The PDK used here is ASAP7 with modified .lib files: the timing, capacitance and power values were changed, while the .lef, .gds and wire RC files are unchanged. All results below are for the modified .lib, and differ from what the original PDK gives.

--- config.mk ---
export PLATFORM = asap7
export DESIGN_NAME = mtl_frame_scheduler
export DESIGN_NICKNAME = d
export VERILOG_FILES = /design/src/rtl/mtl_frame_scheduler.sv
export SDC_FILE = /design/constraint.sdc
export NUM_CORES = 1
export LEC_CHECK = 0
export BC_NLDM_LIB_FILES = /design/modified/asap7sc7p5t_AO_RVT_FF_nldm_211120.lib /design/modified/asap7sc7p5t_INVBUF_RVT_FF_nldm_220122.lib /design/modified/asap7sc7p5t_OA_RVT_FF_nldm_211120.lib /design/modified/asap7sc7p5t_SIMPLE_RVT_FF_nldm_211120.lib /design/modified/asap7sc7p5t_SEQ_RVT_FF_nldm_220123.lib
export BUFFER_PORTS_ARGS = -buffer_cell BUFx2_ASAP7_75t_R
export CORE_MARGIN = 1.2
export CORE_UTILIZATION = 45
export CORNER = BC
export DETAILED_ROUTE_END_ITERATION = 16
export GPL_TIMING_DRIVEN = 0
export PLACE_DENSITY = 0.67
export SYNTH_ARGS = -nofsm -noshare
export SYNTH_HDL_FRONTEND = slang
export SYNTH_SLANG_ARGS = --single-unit
--- constraint.sdc ---
# times in ps, capacitances in fF
create_clock -name iCLK -period 301 [get_ports iCLK]
set_input_delay 15.05 -clock iCLK [delete_from_list [all_inputs] [get_ports iCLK]]
set_output_delay 15.05 -clock iCLK [all_outputs]
set_load 0.5 [all_outputs]
--- src/rtl/mtl_frame_scheduler.sv ---
// Double-buffered frame scheduler: requests image loads into the back buffer and swaps at end of frame.
// Optional macro MTL_SCHED_WRAP_EN makes gestures wrap around the image ring instead of being dropped.
module mtl_frame_scheduler #(
   parameter int unsigned NUM_IMG      = 8,
   parameter int unsigned IDX_W        = 3,
   parameter int unsigned LOAD_TIMEOUT = 32'd4194304
) (
   input  logic             iCLK,
   input  logic             iRST_n,
   input  logic             iEnd_Frame,
   input  logic             iGest_E,
   input  logic             iGest_W,
   input  logic             iLoad_Done,
   output logic             oLoad_Req,
   output logic [IDX_W-1:0] oLoad_Idx,
   output logic             oLoad_Buf,
   output logic             oDisp_Buf,
   output logic [IDX_W-1:0] oDisp_Idx,
   output logic             oLoading,
   output logic             oErr
);

   localparam int unsigned CNT_W = (LOAD_TIMEOUT > 2) ? $clog2(LOAD_TIMEOUT) : 1;
   localparam logic [IDX_W-1:0] LAST_IDX = IDX_W'(NUM_IMG - 1);
   localparam logic [CNT_W-1:0] CNT_LAST = CNT_W'(LOAD_TIMEOUT - 1);
`ifdef MTL_SCHED_WRAP_EN
   localparam logic WRAP_EN = 1'b1;
`else
   localparam logic WRAP_EN = 1'b0;
`endif

   typedef enum logic [2:0] {BOOT, IDLE, REQ, LOAD, WAIT_EOF} state_t;

   state_t           state, state_d;
   logic             load_req, load_req_d;
   logic [IDX_W-1:0] load_idx, load_idx_d;
   logic             load_buf, load_buf_d;
   logic             disp_buf, disp_buf_d;
   logic [IDX_W-1:0] disp_idx, disp_idx_d;
   logic             loading, loading_d;
   logic             err, err_d;
   logic             pend_valid, pend_valid_d;
   logic             pend_east, pend_east_d;
   logic [CNT_W-1:0] cnt, cnt_d;

   logic             gest_one;
   logic             sel_valid, sel_east, sel_ok;
   logic [IDX_W-1:0] sel_idx;

   assign gest_one = iGest_E ^ iGest_W;

   // Neighbour selection: a live gesture beats the pending one; targets always use the shown index
   always_comb begin
      sel_valid = 1'b0;
      sel_east  = 1'b0;
      if (gest_one) begin
         sel_valid = 1'b1;
         sel_east  = iGest_E;
      end else if (pend_valid) begin
         sel_valid = 1'b1;
         sel_east  = pend_east;
      end
      if (sel_east) begin
         sel_ok  = (disp_idx != LAST_IDX) || WRAP_EN;
         sel_idx = (disp_idx == LAST_IDX) ? '0 : disp_idx + IDX_W'(1);
      end else begin
         sel_ok  = (disp_idx != '0) || WRAP_EN;
         sel_idx = (disp_idx == '0) ? LAST_IDX : disp_idx - IDX_W'(1);
      end
   end

   always_comb begin
      state_d      = state;
      load_req_d   = 1'b0;
      load_idx_d   = load_idx;
      load_buf_d   = load_buf;
      disp_buf_d   = disp_buf;
      disp_idx_d   = disp_idx;
      loading_d    = loading;
      err_d        = err;
      pend_valid_d = pend_valid;
      pend_east_d  = pend_east;
      cnt_d        = cnt;

      if (state != IDLE && gest_one) begin
         pend_valid_d = 1'b1;
         pend_east_d  = iGest_E;
      end

      case (state)
         BOOT: begin
            state_d    = REQ;
            load_req_d = 1'b1;
            load_idx_d = '0;
            cnt_d      = '0;
         end
         IDLE: begin
            if (sel_valid) begin
               if (sel_ok) begin
                  state_d      = REQ;
                  load_req_d   = 1'b1;
                  load_idx_d   = sel_idx;
                  cnt_d        = '0;
                  pend_valid_d = 1'b0;
               end else if (!gest_one) begin
                  // an unreachable pending target is consumed; a dropped live gesture leaves it alone
                  pend_valid_d = 1'b0;
               end
            end
         end
         REQ: begin
            state_d = LOAD;
            cnt_d   = cnt + CNT_W'(1);
         end
         LOAD: begin
            if (iLoad_Done) begin
               state_d = WAIT_EOF;
            end else if (cnt == CNT_LAST) begin
               err_d   = 1'b1;
               state_d = IDLE;
            end else begin
               cnt_d = cnt + CNT_W'(1);
            end
         end
         WAIT_EOF: begin
            if (iEnd_Frame) begin
               disp_buf_d = ~disp_buf;
               load_buf_d = disp_buf;
               disp_idx_d = load_idx;
               loading_d  = 1'b0;
               state_d    = IDLE;
            end
         end
         default: state_d = BOOT;
      endcase
   end

   always_ff @(posedge iCLK or negedge iRST_n) begin
      if (!iRST_n) begin
         state      <= BOOT;
         load_req   <= 1'b0;
         load_idx   <= '0;
         load_buf   <= 1'b1;
         disp_buf   <= 1'b0;
         disp_idx   <= '0;
         loading    <= 1'b1;
         err        <= 1'b0;
         pend_valid <= 1'b0;
         pend_east  <= 1'b0;
         cnt        <= '0;
      end else begin
         state      <= state_d;
         load_req   <= load_req_d;
         load_idx   <= load_idx_d;
         load_buf   <= load_buf_d;
         disp_buf   <= disp_buf_d;
         disp_idx   <= disp_idx_d;
         loading    <= loading_d;
         err        <= err_d;
         pend_valid <= pend_valid_d;
         pend_east  <= pend_east_d;
         cnt        <= cnt_d;
      end
   end

   assign oLoad_Req = load_req;
   assign oLoad_Idx = load_idx;
   assign oLoad_Buf = load_buf;
   assign oDisp_Buf = disp_buf;
   assign oDisp_Idx = disp_idx;
   assign oLoading  = loading;
   assign oErr      = err;

endmodule

--- asap7_excerpts/config.mk ---
# From asap7/config.mk (excerpt)
# The design's config.mk overrides what is set with ?=.
export DONT_USE_CELLS          = *x1p*_ASAP7* *xp*_ASAP7*
export DONT_USE_CELLS          += SDF* ICG*
export IO_PLACER_H             ?= M4
export IO_PLACER_V             ?= M5
export PLACE_DENSITY ?= 0.60
export MIN_ROUTING_LAYER       ?= M2
export MIN_CLK_ROUTING_LAYER   ?= M4
export MAX_ROUTING_LAYER       ?= M7
--- asap7_excerpts/tech.lef ---
# From asap7/lef/asap7_tech_1x_201209.lef (excerpt)
LAYER M1
  TYPE ROUTING ;
  DIRECTION VERTICAL ;
  PITCH 0.036 ;
  WIDTH 0.018 ;
END M1
LAYER M2
  TYPE ROUTING ;
  DIRECTION HORIZONTAL ;
  WIDTH 0.018 ;
  PITCH 0.045 0.036 ;
END M2
LAYER M3
  TYPE ROUTING ;
  DIRECTION VERTICAL ;
  PITCH 0.036 ;
  WIDTH 0.018 ;
END M3
LAYER M4
  TYPE ROUTING ;
  DIRECTION HORIZONTAL ;
  PITCH 0.048 ;
  WIDTH 0.024 ;
END M4
LAYER M5
  TYPE ROUTING ;
  DIRECTION VERTICAL ;
  PITCH 0.048 ;
  WIDTH 0.024 ;
END M5
LAYER M6
  TYPE ROUTING ;
  DIRECTION HORIZONTAL ;
  PITCH 0.064 ;
  WIDTH 0.032 ;
END M6
LAYER M7
  TYPE ROUTING ;
  DIRECTION VERTICAL ;
  PITCH 0.064 ;
  WIDTH 0.032 ;
  TYPE ROUTING ;
  DIRECTION VERTICAL ;
END M7
# From asap7/lef/asap7sc7p5t_28_R_1x_220121a.lef (excerpt)
SITE asap7sc7p5t
  CLASS CORE ;
  SIZE 0.054 BY 0.270 ;
END asap7sc7p5t
--- asap7_excerpts/setRC.tcl ---
# From asap7/setRC.tcl (excerpt)
# Resistance in kohm and capacitance in fF, per um of wire. Final timing uses extracted values instead.
set_layer_rc -layer M2 -resistance 4.62311E-02 -capacitance 1.84542E-01
set_layer_rc -layer M3 -resistance 3.63251E-02 -capacitance 1.53955E-01
set_layer_rc -layer M4 -resistance 2.03083E-02 -capacitance 1.89434E-01
set_layer_rc -layer M5 -resistance 1.93005E-02 -capacitance 1.71593E-01
set_layer_rc -layer M6 -resistance 1.18619E-02 -capacitance 1.76146E-01
set_layer_rc -layer M7 -resistance 1.25311E-02 -capacitance 1.47030E-01
set_wire_rc -signal -resistance 3.23151E-02 -capacitance 1.73323E-01
set_wire_rc -clock -resistance 5.13971E-02 -capacitance 1.44549E-01
--- asap7_excerpts/modified/cells.lib ---
/* Modified .lib (not the original ASAP7 values) */
/* Excerpt of the modified library that the flow read. Cells: for some kinds of gate, the type with
   the most instances after synthesis of the first run. It also covers part of the worst setup path
   after synthesis of the first run. Delay tables are given for some arcs of that path, cut to the
   rows and columns near its slews and loads. Where several tables fit an arc's edges, the slowest
   sets its delay; tables that set no delay on this path are left out. The other tables are samples,
   cut to their first index points. Units and nominal conditions, the same in each file, are given
   once. Other cells, attributes and tables are omitted. */
/* /design/modified/asap7sc7p5t_AO_RVT_FF_nldm_211120.lib (modified) */
library (asap7sc7p5t_AO_RVT_FF_nldm_211120) {
  delay_model : table_lookup;
  capacitive_load_unit (1,ff);
  leakage_power_unit : "1pW";
  time_unit : "1ps";
  voltage_unit : "1V";
  input_threshold_pct_fall : 50;
  input_threshold_pct_rise : 50;
  nom_voltage : 0.77;
  output_threshold_pct_fall : 50;
  output_threshold_pct_rise : 50;
  slew_lower_threshold_pct_fall : 10;
  slew_lower_threshold_pct_rise : 10;
  slew_upper_threshold_pct_fall : 90;
  slew_upper_threshold_pct_rise : 90;
  lu_table_template (delay_template_7x7_x1) {
    variable_1 : input_net_transition;
    variable_2 : total_output_net_capacitance;
  }
  power_lut_template (power_template_7x7_x1) {
    variable_1 : input_transition_time;
    variable_2 : total_output_net_capacitance;
  }
  cell (AO21x1_ASAP7_75t_R) {
    area : 0.08748;
    leakage_power () {
      value : 45.1083;
    }
    pin (Y) {
      direction : output;
      function : "(A1 * A2) + (B)";
      max_capacitance : 46.08;
      internal_power () {
        related_pin : "B";
        when : "(!A1 * !A2)";
        rise_power (power_template_7x7_x1) {
          index_1 ("5, 10");
          index_2 ("0.72, 1.44, 2.88");
          values ( \
            "0.0635271, 0.0665157, 0.0691075", \
            "0.0604768, 0.062936, 0.0656186" \
          );
        }
      }
    }
    pin (A1) {
      direction : input;
      capacitance : 0.527007;
    }
    pin (A2) {
      direction : input;
      capacitance : 0.539047;
    }
    pin (B) {
      direction : input;
      capacitance : 0.539294;
    }
  }
  cell (AO21x2_ASAP7_75t_R) {
    area : 0.10206;
    pin (Y) {
      direction : output;
      function : "(A1 * A2) + (B)";
      max_capacitance : 92.16;
      timing () {
        related_pin : "A2";
        timing_sense : positive_unate;
        timing_type : combinational;
        cell_rise (delay_template_7x7_x1) {
          index_1 ("10, 20");
          index_2 ("1.44, 2.88, 5.76");
          values ( \
            "27.1841, 31.2738, 38.4552", \
            "31.4518, 35.5849, 42.7335" \
          );
        }
      }
    }
    pin (A1) {
      direction : input;
      capacitance : 0.52669;
    }
    pin (A2) {
      direction : input;
      capacitance : 0.540224;
    }
    pin (B) {
      direction : input;
      capacitance : 0.540439;
    }
  }
}
/* /design/modified/asap7sc7p5t_INVBUF_RVT_FF_nldm_220122.lib (modified) */
library (asap7sc7p5t_INVBUF_RVT_FF_nldm_211120) {
  lu_table_template (delay_template_7x7_x1) {
    variable_1 : input_net_transition;
    variable_2 : total_output_net_capacitance;
  }
  power_lut_template (power_template_7x7_x1) {
    variable_1 : input_transition_time;
    variable_2 : total_output_net_capacitance;
  }
  cell (BUFx2_ASAP7_75t_R) {
    area : 0.0729;
    leakage_power () {
      value : 40.8799;
    }
    pin (Y) {
      direction : output;
      function : "A";
      max_capacitance : 92.16;
    }
    pin (A) {
      direction : input;
      capacitance : 0.484715;
    }
  }
  cell (BUFx6f_ASAP7_75t_R) {
    area : 0.1458;
    pin (Y) {
      direction : output;
      function : "A";
      max_capacitance : 184.32;
      timing () {
        related_pin : "A";
        timing_sense : positive_unate;
        timing_type : combinational;
        cell_rise (delay_template_7x7_x1) {
          index_1 ("20, 40, 80");
          index_2 ("5.76, 11.52");
          values ( \
            "28.7302, 33.6727", \
            "34.6808, 39.7473", \
            "42.4694, 47.705" \
          );
        }
      }
    }
    pin (A) {
      direction : input;
      capacitance : 1.11985;
    }
  }
  cell (INVx1_ASAP7_75t_R) {
    area : 0.04374;
    leakage_power () {
      value : 18.5912;
    }
    pin (Y) {
      direction : output;
      function : "!A";
      max_capacitance : 46.08;
      timing () {
        related_pin : "A";
        timing_sense : negative_unate;
        timing_type : combinational;
        cell_rise (delay_template_7x7_x1) {
          index_1 ("5, 10");
          index_2 ("0.72, 1.44, 2.88");
          values ( \
            "9.42095, 13.0031, 20.0176", \
            "12.1019, 16.0535, 23.0364" \
          );
        }
      }
      internal_power () {
        related_pin : "A";
        rise_power (power_template_7x7_x1) {
          index_1 ("5, 10, 20");
          index_2 ("0.72, 1.44, 2.88");
          values ( \
            "0.104596, 0.107725, 0.110291", \
            "0.100708, 0.102591, 0.104497", \
            "0.102066, 0.102802, 0.103416" \
          );
        }
      }
    }
    pin (A) {
      direction : input;
      capacitance : 0.731576;
    }
  }
}
/* /design/modified/asap7sc7p5t_OA_RVT_FF_nldm_211120.lib (modified) */
library (asap7sc7p5t_OA_RVT_FF_nldm_211120) {
  lu_table_template (delay_template_7x7_x1) {
    variable_1 : input_net_transition;
    variable_2 : total_output_net_capacitance;
  }
  cell (OA21x2_ASAP7_75t_R) {
    area : 0.10206;
    leakage_power () {
      value : 56.8286;
    }
    pin (Y) {
      direction : output;
      function : "(A1 * B) + (A2 * B)";
      max_capacitance : 92.16;
    }
    pin (A1) {
      direction : input;
      capacitance : 0.525603;
    }
    pin (A2) {
      direction : input;
      capacitance : 0.551216;
    }
    pin (B) {
      direction : input;
      capacitance : 0.540873;
    }
  }
  cell (OA31x2_ASAP7_75t_R) {
    area : 0.2187;
    pin (Y) {
      direction : output;
      function : "(A1 * B1) + (A2 * B1) + (A3 * B1)";
      max_capacitance : 92.16;
      timing () {
        related_pin : "A3";
        timing_sense : positive_unate;
        timing_type : combinational;
        cell_fall (delay_template_7x7_x1) {
          index_1 ("10, 20, 40");
          index_2 ("1.44, 2.88, 5.76");
          values ( \
            "23.7232, 27.0797, 32.65", \
            "27.3738, 30.7173, 36.2464", \
            "32.4735, 35.9268, 41.6406" \
          );
        }
      }
    }
    pin (A1) {
      direction : input;
      capacitance : 0.83033;
    }
    pin (A2) {
      direction : input;
      capacitance : 0.833991;
    }
    pin (A3) {
      direction : input;
      capacitance : 0.984886;
    }
    pin (B1) {
      direction : input;
      capacitance : 0.472739;
    }
  }
  cell (OAI21x1_ASAP7_75t_R) {
    area : 0.11664;
    pin (Y) {
      direction : output;
      function : "(!A1 * !A2) + (!B)";
      max_capacitance : 46.08;
      timing () {
        related_pin : "B";
        timing_sense : negative_unate;
        timing_type : combinational;
        when : "(!A1 * A2)";
        cell_rise (delay_template_7x7_x1) {
          index_1 ("10, 20, 40");
          index_2 ("5.76, 11.52");
          values ( \
            "17.4767, 27.7288", \
            "22.1144, 32.3896", \
            "29.4374, 41.618" \
          );
        }
      }
    }
    pin (A1) {
      direction : input;
      capacitance : 1.05333;
    }
    pin (A2) {
      direction : input;
      capacitance : 0.917082;
    }
    pin (B) {
      direction : input;
      capacitance : 1.17206;
    }
  }
}
/* /design/modified/asap7sc7p5t_SIMPLE_RVT_FF_nldm_211120.lib (modified) */
library (asap7sc7p5t_SIMPLE_RVT_FF_nldm_250407) {
  lu_table_template (delay_template_7x7) {
    variable_1 : input_net_transition;
    variable_2 : total_output_net_capacitance;
  }
  cell (AND2x2_ASAP7_75t_R) {
    area : 0.08748;
    cell_leakage_power : 52.092;
    leakage_power () {
      value : 52.092;
    }
    pin (Y) {
      direction : output;
      function : "(A * B)";
      max_capacitance : 92.16;
      timing () {
        related_pin : "A";
        timing_sense : positive_unate;
        timing_type : combinational;
        cell_rise (delay_template_7x7) {
          index_1 ("5, 10, 20");
          index_2 ("1.44, 2.88, 5.76");
          values ( \
            "16.1258, 18.887, 23.6501", \
            "17.2021, 19.9607, 24.7176", \
            "19.1231, 21.8963, 26.6672" \
          );
        }
      }
    }
    pin (A) {
      direction : input;
      capacitance : 0.616424;
    }
    pin (B) {
      direction : input;
      capacitance : 0.628942;
    }
  }
  cell (MAJx2_ASAP7_75t_R) {
    area : 0.13122;
    cell_leakage_power : 115.173;
    leakage_power () {
      value : 115.173;
    }
    pin (Y) {
      direction : output;
      function : "(A * B) + (A * C) + (B * C)";
      max_capacitance : 92.16;
      timing () {
        related_pin : "A";
        timing_sense : positive_unate;
        timing_type : combinational;
        cell_rise (delay_template_7x7) {
          index_1 ("5, 10, 20");
          index_2 ("1.44, 2.88, 5.76");
          values ( \
            "26.9607, 31.1319, 38.2676", \
            "29.3039, 33.4687, 40.587", \
            "33.9391, 38.0915, 45.1932" \
          );
        }
      }
    }
    pin (A) {
      direction : input;
      capacitance : 0.825111;
    }
    pin (B) {
      direction : input;
      capacitance : 1.56337;
    }
    pin (C) {
      direction : input;
      capacitance : 1.34632;
    }
  }
  cell (NAND2x1_ASAP7_75t_R) {
    area : 0.08748;
    cell_leakage_power : 46.7346;
    leakage_power () {
      value : 46.7346;
    }
    pin (Y) {
      direction : output;
      function : "(!A) + (!B)";
      max_capacitance : 46.08;
      timing () {
        related_pin : "A";
        timing_sense : negative_unate;
        timing_type : combinational;
        cell_rise (delay_template_7x7) {
          index_1 ("5, 10");
          index_2 ("0.72, 1.44");
          values ( \
            "10.3916, 13.0746", \
            "12.5879, 15.287" \
          );
        }
      }
    }
    pin (A) {
      direction : input;
      capacitance : 1.3703;
    }
    pin (B) {
      direction : input;
      capacitance : 1.3723;
    }
  }
  cell (NOR2x1_ASAP7_75t_R) {
    area : 0.08748;
    cell_leakage_power : 23.3952;
    leakage_power () {
      value : 23.3952;
    }
    pin (Y) {
      direction : output;
      function : "(!A * !B)";
      max_capacitance : 46.08;
      timing () {
        related_pin : "A";
        timing_sense : negative_unate;
        timing_type : combinational;
        cell_rise (delay_template_7x7) {
          index_1 ("5, 10");
          index_2 ("0.72, 1.44");
          values ( \
            "8.9924, 11.496", \
            "10.6076, 13.1912" \
          );
        }
      }
    }
    pin (A) {
      direction : input;
      capacitance : 0.958707;
    }
    pin (B) {
      direction : input;
      capacitance : 0.971687;
    }
  }
  cell (OR3x1_ASAP7_75t_R) {
    area : 0.08748;
    cell_leakage_power : 30.5788;
    leakage_power () {
      value : 30.5788;
    }
    pin (Y) {
      direction : output;
      function : "(A) + (B) + (C)";
      max_capacitance : 46.08;
    }
    pin (A) {
      direction : input;
      capacitance : 0.810582;
    }
    pin (B) {
      direction : input;
      capacitance : 0.760352;
    }
    pin (C) {
      direction : input;
      capacitance : 0.801372;
    }
  }
  cell (OR4x2_ASAP7_75t_R) {
    area : 0.11664;
    pin (Y) {
      direction : output;
      function : "(A) + (B) + (C) + (D)";
      max_capacitance : 92.16;
      timing () {
        related_pin : "A";
        timing_sense : positive_unate;
        timing_type : combinational;
        cell_fall (delay_template_7x7) {
          index_1 ("20, 40, 80");
          index_2 ("1.44, 2.88, 5.76, 11.52");
          values ( \
            "42.5986, 47.0102, 54.0949, 65.6832", \
            "50.1945, 54.6151, 61.6478, 73.2455", \
            "62.0972, 66.6091, 73.7575, 85.5706" \
          );
        }
      }
    }
    pin (A) {
      direction : input;
      capacitance : 0.814622;
    }
    pin (B) {
      direction : input;
      capacitance : 0.761323;
    }
    pin (C) {
      direction : input;
      capacitance : 0.758487;
    }
    pin (D) {
      direction : input;
      capacitance : 0.780847;
    }
  }
  cell (TIEHIx1_ASAP7_75t_R) {
    area : 0.04374;
    cell_leakage_power : 0.596744;
    leakage_power () {
      value : 0.596744;
    }
    pin (H) {
      direction : output;
      function : "1";
    }
  }
  cell (XNOR2x2_ASAP7_75t_R) {
    area : 0.16038;
    cell_leakage_power : 112.686;
    leakage_power () {
      value : 112.686;
    }
    pin (Y) {
      direction : output;
      function : "(A * B) + (!A * !B)";
      max_capacitance : 92.16;
      timing () {
        related_pin : "A";
        timing_sense : non_unate;
        timing_type : combinational;
        cell_rise (delay_template_7x7) {
          index_1 ("5, 10");
          index_2 ("1.44, 2.88, 5.76");
          values ( \
            "22.1868, 24.6129, 28.9686", \
            "23.423, 25.8549, 30.2063" \
          );
        }
      }
    }
    pin (A) {
      direction : input;
      capacitance : 1.22293;
    }
    pin (B) {
      direction : input;
      capacitance : 1.1462;
    }
  }
}
/* /design/modified/asap7sc7p5t_SEQ_RVT_FF_nldm_220123.lib (modified) */
library (asap7sc7p5t_SEQ_RVT_FF_nldm_220123) {
  lu_table_template (delay_template_7x7) {
    variable_1 : input_net_transition;
    variable_2 : total_output_net_capacitance;
  }
  power_lut_template (passive_power_template_7x1) {
    variable_1 : input_transition_time;
  }
  cell (DFFASRHQNx1_ASAP7_75t_R) {
    area : 0.37908;
    leakage_power () {
      value : 123.936;
    }
    pin (QN) {
      direction : output;
      function : "IQN";
      max_capacitance : 46.08;
      timing () {
        related_pin : "CLK";
        timing_sense : non_unate;
        timing_type : rising_edge;
        cell_fall (delay_template_7x7) {
          index_1 ("5, 10, 20");
          index_2 ("2.88, 5.76");
          values ( \
            "45.8215, 55.2621", \
            "47.3286, 56.7664", \
            "50.0771, 59.5154" \
          );
        }
      }
    }
    pin (CLK) {
      direction : input;
      capacitance : 0.457868;
      internal_power () {
        when : "(!D * !RESETN * !SETN * !QN)";
        rise_power (passive_power_template_7x1) {
          index_1 ("5, 10");
          values ( \
            "0.217425, 0.214279" \
          );
        }
      }
    }
    pin (D) {
      direction : input;
      capacitance : 0.56732;
    }
    pin (RESETN) {
      direction : input;
      capacitance : 0.730647;
    }
    pin (SETN) {
      direction : input;
      capacitance : 1.05966;
    }
    ff (IQN,IQNN) {
      clear : "!SETN";
      clocked_on : "CLK";
      next_state : "!D";
      preset : "!RESETN";
    }
  }
}
The following results are with the modified .lib, not the original.
# Cells and area after synthesis of the first run, for the excerpt's cell types

Cells by type:

| library cell     | count | area (um^2) |
|---|---|---|
| INVx1            | 40    | 1.750 |
| DFFASRHQNx1      | 38    | 14.405 |
| AO21x1           | 25    | 2.187 |
| OR3x1            | 18    | 1.575 |
| OA21x2           | 16    | 1.633 |
| AND2x2           | 8     | 0.700 |
| OAI21x1          | 7     | 0.816 |
| NAND2x1          | 6     | 0.525 |
| BUFx2            | 6     | 0.437 |
| AO21x2           | 5     | 0.510 |
| XNOR2x2          | 4     | 0.642 |
| NOR2x1           | 4     | 0.350 |
| BUFx6f           | 3     | 0.437 |
| OA31x2           | 1     | 0.219 |
| MAJx2            | 1     | 0.131 |
| OR4x2            | 1     | 0.117 |
| TIEHIx1          | 1     | 0.044 |
| other types (16) | 53    | 5.832 |
| all cells        | 237   | 32.309 |

# Slew, load and delay along the worst setup path after synthesis of the first run

Ideal clock, no wire load.

Path kind: reg-to-reg
Launch clock arrival: 0.0 ps

Arcs:

| library cell | pins      | edge in and out | input slew (ps) | fanout | load (fF) | cell delay (ps) |
|---|---|---|---|---|---|---|
| DFFASRHQNx1  | CLK -> QN | rise -> fall    | 0.0             | 6      | 3.92      | 47.7 |
| OR4x2        | A -> Y    | fall -> fall    | 31.2            | 5      | 3.46      | 52.7 |
| OR4x1        | C -> Y    | fall -> fall    | 23.7            | 1      | 1.12      | 40.3 |
| BUFx6f       | A -> Y    | fall -> fall    | 16.3            | 9      | 7.05      | 29.7 |
| OA31x2       | A3 -> Y   | fall -> fall    | 16.2            | 4      | 3.71      | 31.0 |
| OAI21x1      | B -> Y    | fall -> rise    | 20.5            | 8      | 7.68      | 25.7 |
| BUFx6f       | A -> Y    | rise -> rise    | 66.4            | 10     | 6.46      | 40.5 |
| AO21x1       | B -> Y    | rise -> rise    | 19.5            | 1      | 0.54      | 21.8 |
| AO21x2       | A2 -> Y   | rise -> rise    | 12.0            | 1      | 0.57      | 25.6 |

Data arrival time: 314.9 ps
Data required time: 286.3 ps
Path slack: -28.6 ps

The following results are with the modified .lib, not the original.
==> run_results.csv, run 1 <==
group,metric,value,unit
timing,hold_violations,0,
yosys,synth-seq-cells,38,
drt,wl_m4,34,um
status,status,"finished with violations",
cells_and_area,antenna_cells,0,
timing,period_share,105,%
cells_and_area,drive_above_1_share,34.4,%
cells_and_area,regArea,14.4,um2
yosys,ys.warnings.count,1,
global_route,grt_pass1_wl,982,um
clocking,cts_inserted_buffers,5,
yosys,synthCells,237,
worst_hold_path,holdPathStages,4,
drt,wirelength,587,um
drt,dr.pass1.iters,4,
cells_and_area,n_fill_cell,394,
worst_setup_path,crit_path_start_kind,"register",
job,max_cap_violations,0,
drt,ant_nets,0,
timing,rsz0062_at_grt,"true",
floorplan,initial_core_util,47.4,%
clocking,cts_tree,"done",
floorplan,row_count,30,
drt,first_iter_violations,49,
placement,dp_hpwl,400,um
drt,top_layer,"M5",
cells_and_area,layoutNonFillerInstCount,383,
floorplan,die_h,10.9,um
global_route,grt_max_degree,39,
worst_setup_path,cp_num_buf_inv,2,
yosys,synth.distinct_cells,33,
yosys,synthArstFlopShare,100,%
cells_and_area,fin_area,39.7,um2
worst_hold_path,min_path_type,"primary input to register",
power,p_seq_share,23.4,%
placement,place_area,36.9,um2
global_route,grt_usage,6.17,%
placement,place.gp.congestion,0.535,
drt,via_count,2411,
drt,wl_m3,290,um
yosys,syn_avg_cell_area,0.136,um2
worst_hold_path,min_to,"oErr",
worst_setup_path,crit_family,"compound AO/OA/AOI/OAI gates",
power,p_leak,10.9,nW
power,total_power,0.000720,W
power,p_sw,0.000343,W
power,power_density,18100,nW/um2
clocking,clk_path_buf_depth,2,
placement,dp.cells,349,
timing,setup_ws,-14.2,ps
global_route,grt_pass1_vias,2203,
yosys,ys_seq_area_share,44.6,%
power,switching_share,47.6,%
timing,fmaxAchievable,3170,MHz
cells_and_area,final_cell_mix,"INVx1, DFFASRHQNx1, TIEHIx1",
floorplan,core,68.2,um2
floorplan,die-area,118,um2
timing,clock_skew,5.51,ps
status,violations,"setup timing",
worst_setup_path,r2r-start,"oDisp_Idx[1]",
timing,fin_crit,315,ps
drt,m2_length,244,um
power,pwr-share-comb,64.2,%
worst_setup_path,path_class,"register to register",
timing,maxSlewViolCount,0,
worst_setup_path,slowest_stage,"DFFASRHQNx1",
worst_setup_path,slowest_delay,64,ps
worst_hold_path,min_from,"iLoad_Done",
worst_setup_path,worst-r2r-cell-count,8,
global_route,grt-ovfl-total,0,
floorplan,pin_count,17,
clocking,insertion_delay,66,ps
worst_setup_path,cp_cell_sequence,"OR3x1 > OA211x2 > OA21x2 > OAI21x1 > BUFx3 > INVx4 > OA21x2 > OAI21x1",
clocking,clock_sinks,38,
yosys,ys.flop_type,"DFFASRHQNx1",
drt,viasPerCell,6.30,
clocking,root_buffer,"BUFx2",
cells_and_area,final_nets,328,
power,clkPwrFrac,12.4,%
timing,setup_viol,23,
cells_and_area,areaGrowthSynthToFinish,23.0,%
worst_setup_path,r2r_setup_slack,-14,ps
worst_setup_path,critPathMaxFanout,8,
placement,io_buffers,15,
worst_setup_path,cp.arrival,366,ps
timing,hold_slack,4.50,ps
yosys,synthesis.area,32.3,um2
drt,routedWlPerCell,1.53,um
cells_and_area,multi_input_area,14.9,um2
worst_setup_path,reg2reg_to,"cnt[17]",
power,p_int,0.000377,W
timing,worstMarginPinSlew,185,ps
timing,slew_headroom,42.2,%
floorplan,die_w,10.9,um
drt,drc,0,
power,ir_worst_vdd,3.53,mV
worst_setup_path,critPathCaptureType,"register",
worst_setup_path,required,352,ps
clocking,clkSlewWorstSetupHoldPaths,41,ps
clocking,htree_levels,2,
-- worst reg2reg max path, delay by kind of cell (launching register included) --
kind,cells,stage delay (ps)
compound gates,5,139
buf+inv,2,52
flops,1,64
simple gates,1,46
-- per-layer routing --
metal	GRT usage, %	vias to the layer above
M6	0	0
M5	1.75	0
M2	14.6	1361
M7	0	-
M1	-	941
M3	12.2	93
M4	1.50	16
-- power by group through the flow --
stage / clock network [W] / logic [W] / registers, W
final: 0.0000891 / 0.000462 / 0.000169
after global routing: 0.0000950 / 0.000489 / 0.000171
after CTS: 0.0000903 / 0.000451 / 0.000166
after detailed placement: 0 / 0.000402 / 0.000171
after global placement: 0 / 0.000400 / 0.000171
after floorplan: 0 / 0.000341 / 0.000167
-- logic make-up (layout without fill, tap and decap cells) --
| family | Yosys count | after routing | synth area share, % |
|---|---|---|---|
| AND/OR/NAND/NOR | 65 | 65 | 18.7 |
| AO/OA/AOI/OAI | 76 | 76 | 24.9 |
| buffers and inverters | 52 | 101 | 9.30 |
| flip-flops | 38 | 38 | 44.6 |
| XOR/XNOR | 4 | 4 | 1.99 |
| adder cells (fa/ha/maj) | 1 | 1 | 0.406 |
| other | 1 | 38 | 0.135 |
-- area by class of cell --
| cell class | count | area share [%] |
|---|---|---|
| plain buffers | 6 | 1.80 |
| clock buffers | 7 | 1.39 |
| clock inverters | 1 | 0.147 |
| inverters | 41 | 4.70 |
| multi-input cells | 146 | 37.4 |
| flip-flops and latches | 38 | 36.3 |
| well taps | 60 | 4.40 |
| tie cells | 38 | 4.18 |
| repair buffers | 46 | 9.72 |
-- worst max-delay path by stage --
stage	cells past startpoint	slack, ps	end	start
2_1_floorplan	8	-27	cnt[7]	cnt[0]
3_3_place_gp	8	-48	cnt[7]	cnt[0]
3_5_place_dp	8	-47	cnt[7]	cnt[0]
4_1_cts	8	-17	cnt[15]	oDisp_Idx[0]
5_1_grt	8	-21	cnt[17]	oDisp_Idx[1]
6_report	8	-14	cnt[17]	oDisp_Idx[1]
-- Yosys cell counts, types with 4 or more instances --
library cell | instances | area share [%]
BUFx2 | 6 | 1.4
AND3x1 | 8 | 2.2
AO21x2 | 5 | 1.6
AOI21x1 | 12 | 4.3
OR3x1 | 18 | 4.9
OA211x2 | 4 | 1.4
INVx1 | 40 | 5.4
NAND2x1 | 6 | 1.6
AO21x1 | 25 | 6.8
OA21x2 | 16 | 5.1
NOR2x1 | 4 | 1.1
OAI21x1 | 7 | 2.5
OR5x1 | 5 | 1.8
OR2x2 | 7 | 1.9
DFFASRHQNx1 | 38 | 45
XNOR2x2 | 4 | 2.0
AND2x2 | 8 | 2.2
-- timing repair --
item / 4_1_cts / 5_1_grt
setup buffers: 18 / 7
cloned: 2 / 0
endpoints found under the setup margin: 23 / 26
hold buffers: 4 / 0
resized for setup: 5 / 1
endpoints found under the hold margin: 38 / 0
pin swaps: 13 / 8
-- metrics by stage --
| stage | worst slack (ps) | utilization (%) | setup TNS, ps |
|---|---|---|---|
| finish | -14.2 | 58.2 | -145 |
| global route | -20.7 | 58.2 | -334 |
| CTS | -17.2 | 57.7 | -260 |
| detailed placement | -47.2 | 54.1 | -732 |
| global placement | -48.0 | 54.1 | -749 |
| floorplan | -27.0 | - | -327 |
-- flip-flops by register name, indices dropped and copies added (netlist names) --
register    flops
cnt            22
oDisp_Buf       1
oDisp_Idx       3
oErr            1
oLoad_Buf       1
oLoad_Idx       3
oLoad_Req       1
oLoading        1
pend_east       1
pend_valid      1
state           3
Power figures use the tool's default switching activity.
==> run 2, diff against run 1 <==
--- a/constraint.sdc
+++ b/constraint.sdc
@@ -4,2 +4,2 @@
 set_output_delay 15.05 -clock iCLK [all_outputs]
-set_load 0.5 [all_outputs]
+set_load 10 [all_outputs]
The following results are with the modified .lib, not the original.
==> run 2 against run 1 <==
Compared with the run above: the flow still finishes with violations (setup timing); critical endpoint is now cnt[12]; final cell count rose by 0.52%; critical path depth is 1 lower; global-route usage rose by 0.082 points; register-to-register slack gained 2 ps; clock power fell by 5.1%; combinational power increased by 16%; routed wire length fell by 0.17%; first-iteration DRC count up 12%; power increased by 9.8%; hold slack got worse by 2.2 ps.
==> run_results.csv, run 2 (synthesized netlist as in run 1, its figures left out) <==
group,metric,value,unit
status,status,"finished with violations",
status,violations,"setup timing",
worst_setup_path,crit_family,"simple AND/OR/NAND/NOR gates",
placement,place_area,36.9,um2
worst_setup_path,critPathCaptureType,"register",
floorplan,initial_core_util,47.4,%
drt,viasPerCell,6.40,
timing,setup_viol,21,
worst_hold_path,holdPathStages,3,
placement,dp.cells,349,
worst_setup_path,cp_cell_sequence,"OR4x2 > BUFx4f > OR2x2 > OR3x1 > OR5x1 > OR3x1 > AOI21x1",
floorplan,die_h,10.9,um
drt,routedWlPerCell,1.52,um
worst_setup_path,slowest_stage,"OR5x1",
floorplan,die_w,10.9,um
worst_setup_path,crit_path_start_kind,"register",
drt,via_count,2465,
worst_setup_path,cp.depth,7,
clocking,insertion_delay,68,ps
global_route,grt-ovfl-total,0,
cells_and_area,largest_reg_flops,22,
global_route,grt_max_degree,39,
drt,dr.pass1.iters,4,
job,max_cap_violations,0,
worst_setup_path,cp.arrival,365,ps
placement,dp_hpwl,409,um
worst_setup_path,required,353,ps
power,power_density,19800,nW/um2
clocking,clkSlewWorstSetupHoldPaths,45,ps
cells_and_area,antenna_cells,0,
worst_setup_path,critPathMaxFanout,4,
worst_hold_path,min_path_type,"primary input to register",
timing,fin_crit,313,ps
clocking,cts_inserted_buffers,5,
timing,fmaxAchievable,3190,MHz
clocking,clk_path_buf_depth,2,
cells_and_area,drive_above_1_share,34.8,%
drt,wl_m4,48,um
drt,m2_length,237,um
cells_and_area,post-route-util,58.5,%
cells_and_area,areaGrowthSynthToFinish,23.6,%
worst_setup_path,slowest_delay,56,ps
timing,finalSetupTns,-129,ps
clocking,htree_levels,2,
clocking,cts_tree,"done",
timing,rsz0062_at_grt,"true",
cells_and_area,fin_area,39.9,um2
timing,clock_skew,7.08,ps
power,ir_worst_vdd,4.05,mV
floorplan,pin_count,17,
worst_setup_path,worst-r2r-cell-count,7,
cells_and_area,final_nets,330,
floorplan,die-area,118,um2
clocking,clock_sinks,38,
worst_setup_path,cp_num_buf_inv,1,
worst_setup_path,path_class,"register to register",
timing,hold_violations,0,
floorplan,core,68.2,um2
drt,first_iter_violations,55,
cells_and_area,largest-register,"cnt",
drt,ant_nets,0,
timing,period_share,104,%
global_route,grt_pass1_vias,2223,
cells_and_area,final_cell_mix,"INVx1, DFFASRHQNx1, TIEHIx1",
cells_and_area,layoutNonFillerInstCount,385,
floorplan,row_count,30,
power,p_leak,11.1,nW
global_route,grt_pass1_wl,1.00,mm
worst_setup_path,crit_top_cell,"OR3x1",
clocking,root_buffer,"BUFx2",
drt,wl_m3,286,um
placement,place.gp.congestion,0.528,
drt,drc,0,
timing,slew_headroom,41.0,%
placement,io_buffers,15,
drt,wirelength,586,um
timing,setup_ws,-12.2,ps
global_route,grt_usage,6.26,%
timing,maxSlewViolCount,0,
timing,worstMarginPinSlew,189,ps
[run 2: through the flow]
stage               hold WS, ps  power [W]  setup slack, ps
detailed placement         40.6   0.000644            -47.8
CTS                       0.125   0.000770            -22.7
global placement           40.5   0.000641            -48.1
global route               1.35   0.000829            -19.6
floorplan                 -10.2   0.000578            -27.0
finish                     2.28   0.000791            -12.2
[run 2: metal layers]
layer / track usage [%] / vias up / part of all wire (%)
M6: 0 / 0 / 0
M5: 1.75 / 0 / 2.4
M1: - / 945 / -
M7: 0 / - / 0
M2: 15.1 / 1386 / 40
M3: 12.0 / 116 / 49
M4: 1.56 / 18 / 8.2
[run 2: area by class of cell]
type	instances	area (um2)
clock inverters	3	0.190
plain buffers	6	0.714
clock buffers	5	0.365
tie cells	38	1.66
multi-input cells	146	14.9
inverters	41	1.87
repair buffers	48	4.11
fillers	385	28.3
well taps	60	1.75
flip-flops and latches	38	14.4
[run 2: final timing paths]
| kind | start | endpoint | slack (ps) |
|---|---|---|---|
| setup reg to reg | cnt[3] | cnt[12] | -12 |
| max in group asynchronous | iRST_n | oLoad_Buf | 219 |
| hold reg to reg | oErr | oErr | 40 |
| hold / removal | iGest_W | pend_east | 2 |
| setup / recovery | cnt[3] | cnt[12] | -12 |
| min in group asynchronous | iRST_n | oLoad_Idx[2] | 9 |
[run 2: what timing repair did]
item / in CTS / in global routing
hold buffers: 4 / 1
cloned: 2 / 0
setup endpoints to repair: 23 / 25
hold endpoints to repair: 42 / 1
setup buffers: 18 / 8
resized for setup: 5 / 3
pin swaps: 13 / 11
[run 2: where the power goes]
group | switching (W) | internal [W]
logic | 0.000316 | 0.000221
clock network | 0.0000623 | 0.0000223
registers | 0.0000389 | 0.000130
total | 0.000417 | 0.000373
[run 2: worst min-delay path, cell delays in order]
cell	delay [ps]
BUFx2	26
INVx1	20
OA21x2	26
==> run 3, diff against run 2 <==
- CORE_MARGIN: 1.2 -> default
The following results are with the modified .lib, not the original.
==> run 3 against run 2 <==
Compared with the run above: the run still ends with setup timing unresolved; die area is 7.2% lower; worst setup slack better by 1.6 ps; utilization is 2.0 points lower; count of clock-buffer cells in the layout is 1 higher; power is 1.1% lower; routed wire length is 2.2% higher; clock power is 8.7% higher; first-iteration DRC count is 38% lower; via count is 2.8% lower; final cell count is 0.26% lower; sequential share of layout area is 0.053 points higher; non-clock buffer count is 3 lower.
==> run_results.csv, run 3 (synthesized netlist as in run 1, its figures left out) <==
group,metric,value,unit
floorplan,pin_count,17,
worst_setup_path,cp.arrival,364,ps
worst_setup_path,crit_family,"simple AND/OR/NAND/NOR gates",
global_route,grt_pass1_vias,2189,
timing,finalSetupTns,-80.5,ps
worst_setup_path,path_class,"register to register",
power,ir_worst_vdd,3.76,mV
worst_setup_path,critPathCaptureType,"register",
power,p_leak,11.1,nW
cells_and_area,drive_above_1_share,34.2,%
cells_and_area,largest-register,"cnt",
timing,clock_skew,5.96,ps
floorplan,die_w,10.5,um
power,clkPwrFrac,11.8,%
power,p_int,0.000366,W
cells_and_area,areaGrowthSynthToFinish,23.4,%
global_route,grtUsagem2,16.4,%
worst_setup_path,critPathMaxFanout,4,
drt,ant_nets,0,
job,max_cap_violations,0,
floorplan,core,70.5,um2
worst_setup_path,slowest_stage,"OR5x1",
drt,via_count,2396,
status,status,"finished with violations",
timing,hold_violations,0,
drt,wirelength,599,um
drt,dr.pass1.iters,4,
placement,place.gp.congestion,0.545,
global_route,grt_pass1_wl,990,um
clocking,cts_tree,"done",
clocking,clock_sinks,38,
global_route,grt_use_m3,13.3,%
clocking,htree_levels,2,
global_route,grt-ovfl-total,0,
power,power_density,19600,nW/um2
clocking,clk_path_buf_depth,2,
power,p_seq_share,21.4,%
cells_and_area,post-route-util,56.5,%
timing,period_share,104,%
drt,first_iter_violations,34,
floorplan,die_h,10.5,um
global_route,grt.busiest_layer,"M2",
clocking,cts_inserted_buffers,5,
worst_hold_path,min_path_type,"primary input to async pin",
drt,viasPerCell,6.24,
floorplan,row_count,31,
cells_and_area,final_nets,327,
clocking,insertion_delay,68,ps
cells_and_area,final_cell_mix,"INVx1, DFFASRHQNx1, TIEHIx1",
cells_and_area,antenna_cells,0,
placement,dp_hpwl,393,um
timing,slew_headroom,41.6,%
status,violations,"setup timing",
timing,worstMarginPinSlew,187,ps
drt,drc,0,
floorplan,die-area,110,um2
placement,io_buffers,15,
timing,setup_viol,16,
floorplan,initial_core_util,45.8,%
timing,fmaxAchievable,3210,MHz
worst_setup_path,cp_num_buf_inv,1,
global_route,grtUsagem4,1.69,%
global_route,grt_max_degree,39,
clocking,clkSlewWorstSetupHoldPaths,44,ps
worst_setup_path,required,354,ps
timing,setup_ws,-10.6,ps
timing,maxSlewViolCount,0,
worst_setup_path,cp_cell_sequence,"OR4x2 > BUFx3 > OR2x2 > OR3x1 > OR5x1 > OR3x1 > AOI21x1",
cells_and_area,largest_reg_flops,22,
clocking,root_buffer,"BUFx2",
drt,routedWlPerCell,1.56,um
power,p_sw,0.000417,W
timing,rsz0062_at_grt,"true",
worst_setup_path,crit_top_cell,"OR3x1",
worst_setup_path,crit_path_start_kind,"register",
worst_setup_path,slowest_delay,56,ps
power,switching_share,53.2,%
global_route,grt_usage,6.88,%
power,pwr-share-comb,66.8,%
timing,fin_crit,312,ps
-- run 3: changes by cell type in the layout (fill, tap and decap cells not counted) --
cell	before	now
BUFx6f	5	7
BUFx3	24	19
INVx3	1	2
INVx2	4	2
BUFx2	28	29
-- run 3: worst paths after layout --
kind | end | from | slack [ps] | cells after the start
hold reg to reg | oErr | oErr | 40 | 1
min in group iCLK | state[0] | iEnd_Frame | 14 | 4
setup / recovery | cnt[12] | cnt[0] | -11 | 7
hold / removal | cnt[7] | iRST_n | 12 | 2
max in group asynchronous | oLoading | iRST_n | 223 | 2
setup reg to reg | cnt[12] | cnt[0] | -11 | 7
-- run 3: repair_timing --
item                                    in CTS  in global routing
endpoints found under the setup margin      23                 24
setup buffers                               16                  7
pin swaps                                   13                 11
gates cloned                                 2                  0
hold endpoints to repair                    42                  1
hold buffers                                 5                  1
gates resized for setup                      7                  3
-- run 3: power by group through the flow --
stage | sequential, W | clock [W] | combinational (W)
2_1_floorplan | 0.000167 | 0 | 0.000411
3_3_place_gp | 0.000171 | 0 | 0.000469
3_5_place_dp | 0.000171 | 0 | 0.000472
4_1_cts | 0.000163 | 0.0000943 | 0.000525
5_1_grt | 0.000169 | 0.0000996 | 0.000549
6_report | 0.000168 | 0.0000920 | 0.000523
-- run 3: stage by stage --
stage / instance area, um2 / power [W] / setup slack [ps] / hold WS, ps / std cells
final: 39.9 / 0.000782 / -10.6 / 12.4 / 384
after global routing: 39.9 / 0.000818 / -16.6 / 12.1 / 384
after CTS: 39.4 / 0.000782 / -21.7 / 0.444 / 379
after detailed placement: 37.0 / 0.000644 / -46.1 / 40.4 / 351
after global placement: 37.0 / 0.000641 / -46.4 / 40.6 / 351
after floorplan: 34.1 / 0.000578 / -27.0 / -10.2 / 274
-- run 3: area by class of cell --
cell class	instances	area [um2]
fill	423	30.6
multi-input combinational	146	14.9
sequential	38	14.4
timing repair buffer	45	3.92
inverter	41	1.87
tap	62	1.81
tie	38	1.66
buffer	6	0.714
clock buffer	6	0.481
clock inverter	2	0.146
-- run 3: metal layers --
layer  vias up  routed length [um]
M2        1309                 233
M1         939                   -
M7           -                   0
M6           0                   0
M3         130                 289
M4          18                  55
M5           0                  20
-- run 3: worst register-to-register path: cells and delay by family, from the launching register on --
| kind | cells | stage delay, ps |
|---|---|---|
| simple gates | 5 | 202 |
| compound gates | 1 | 15 |
| flops | 1 | 49 |
| buf+inv | 1 | 30 |
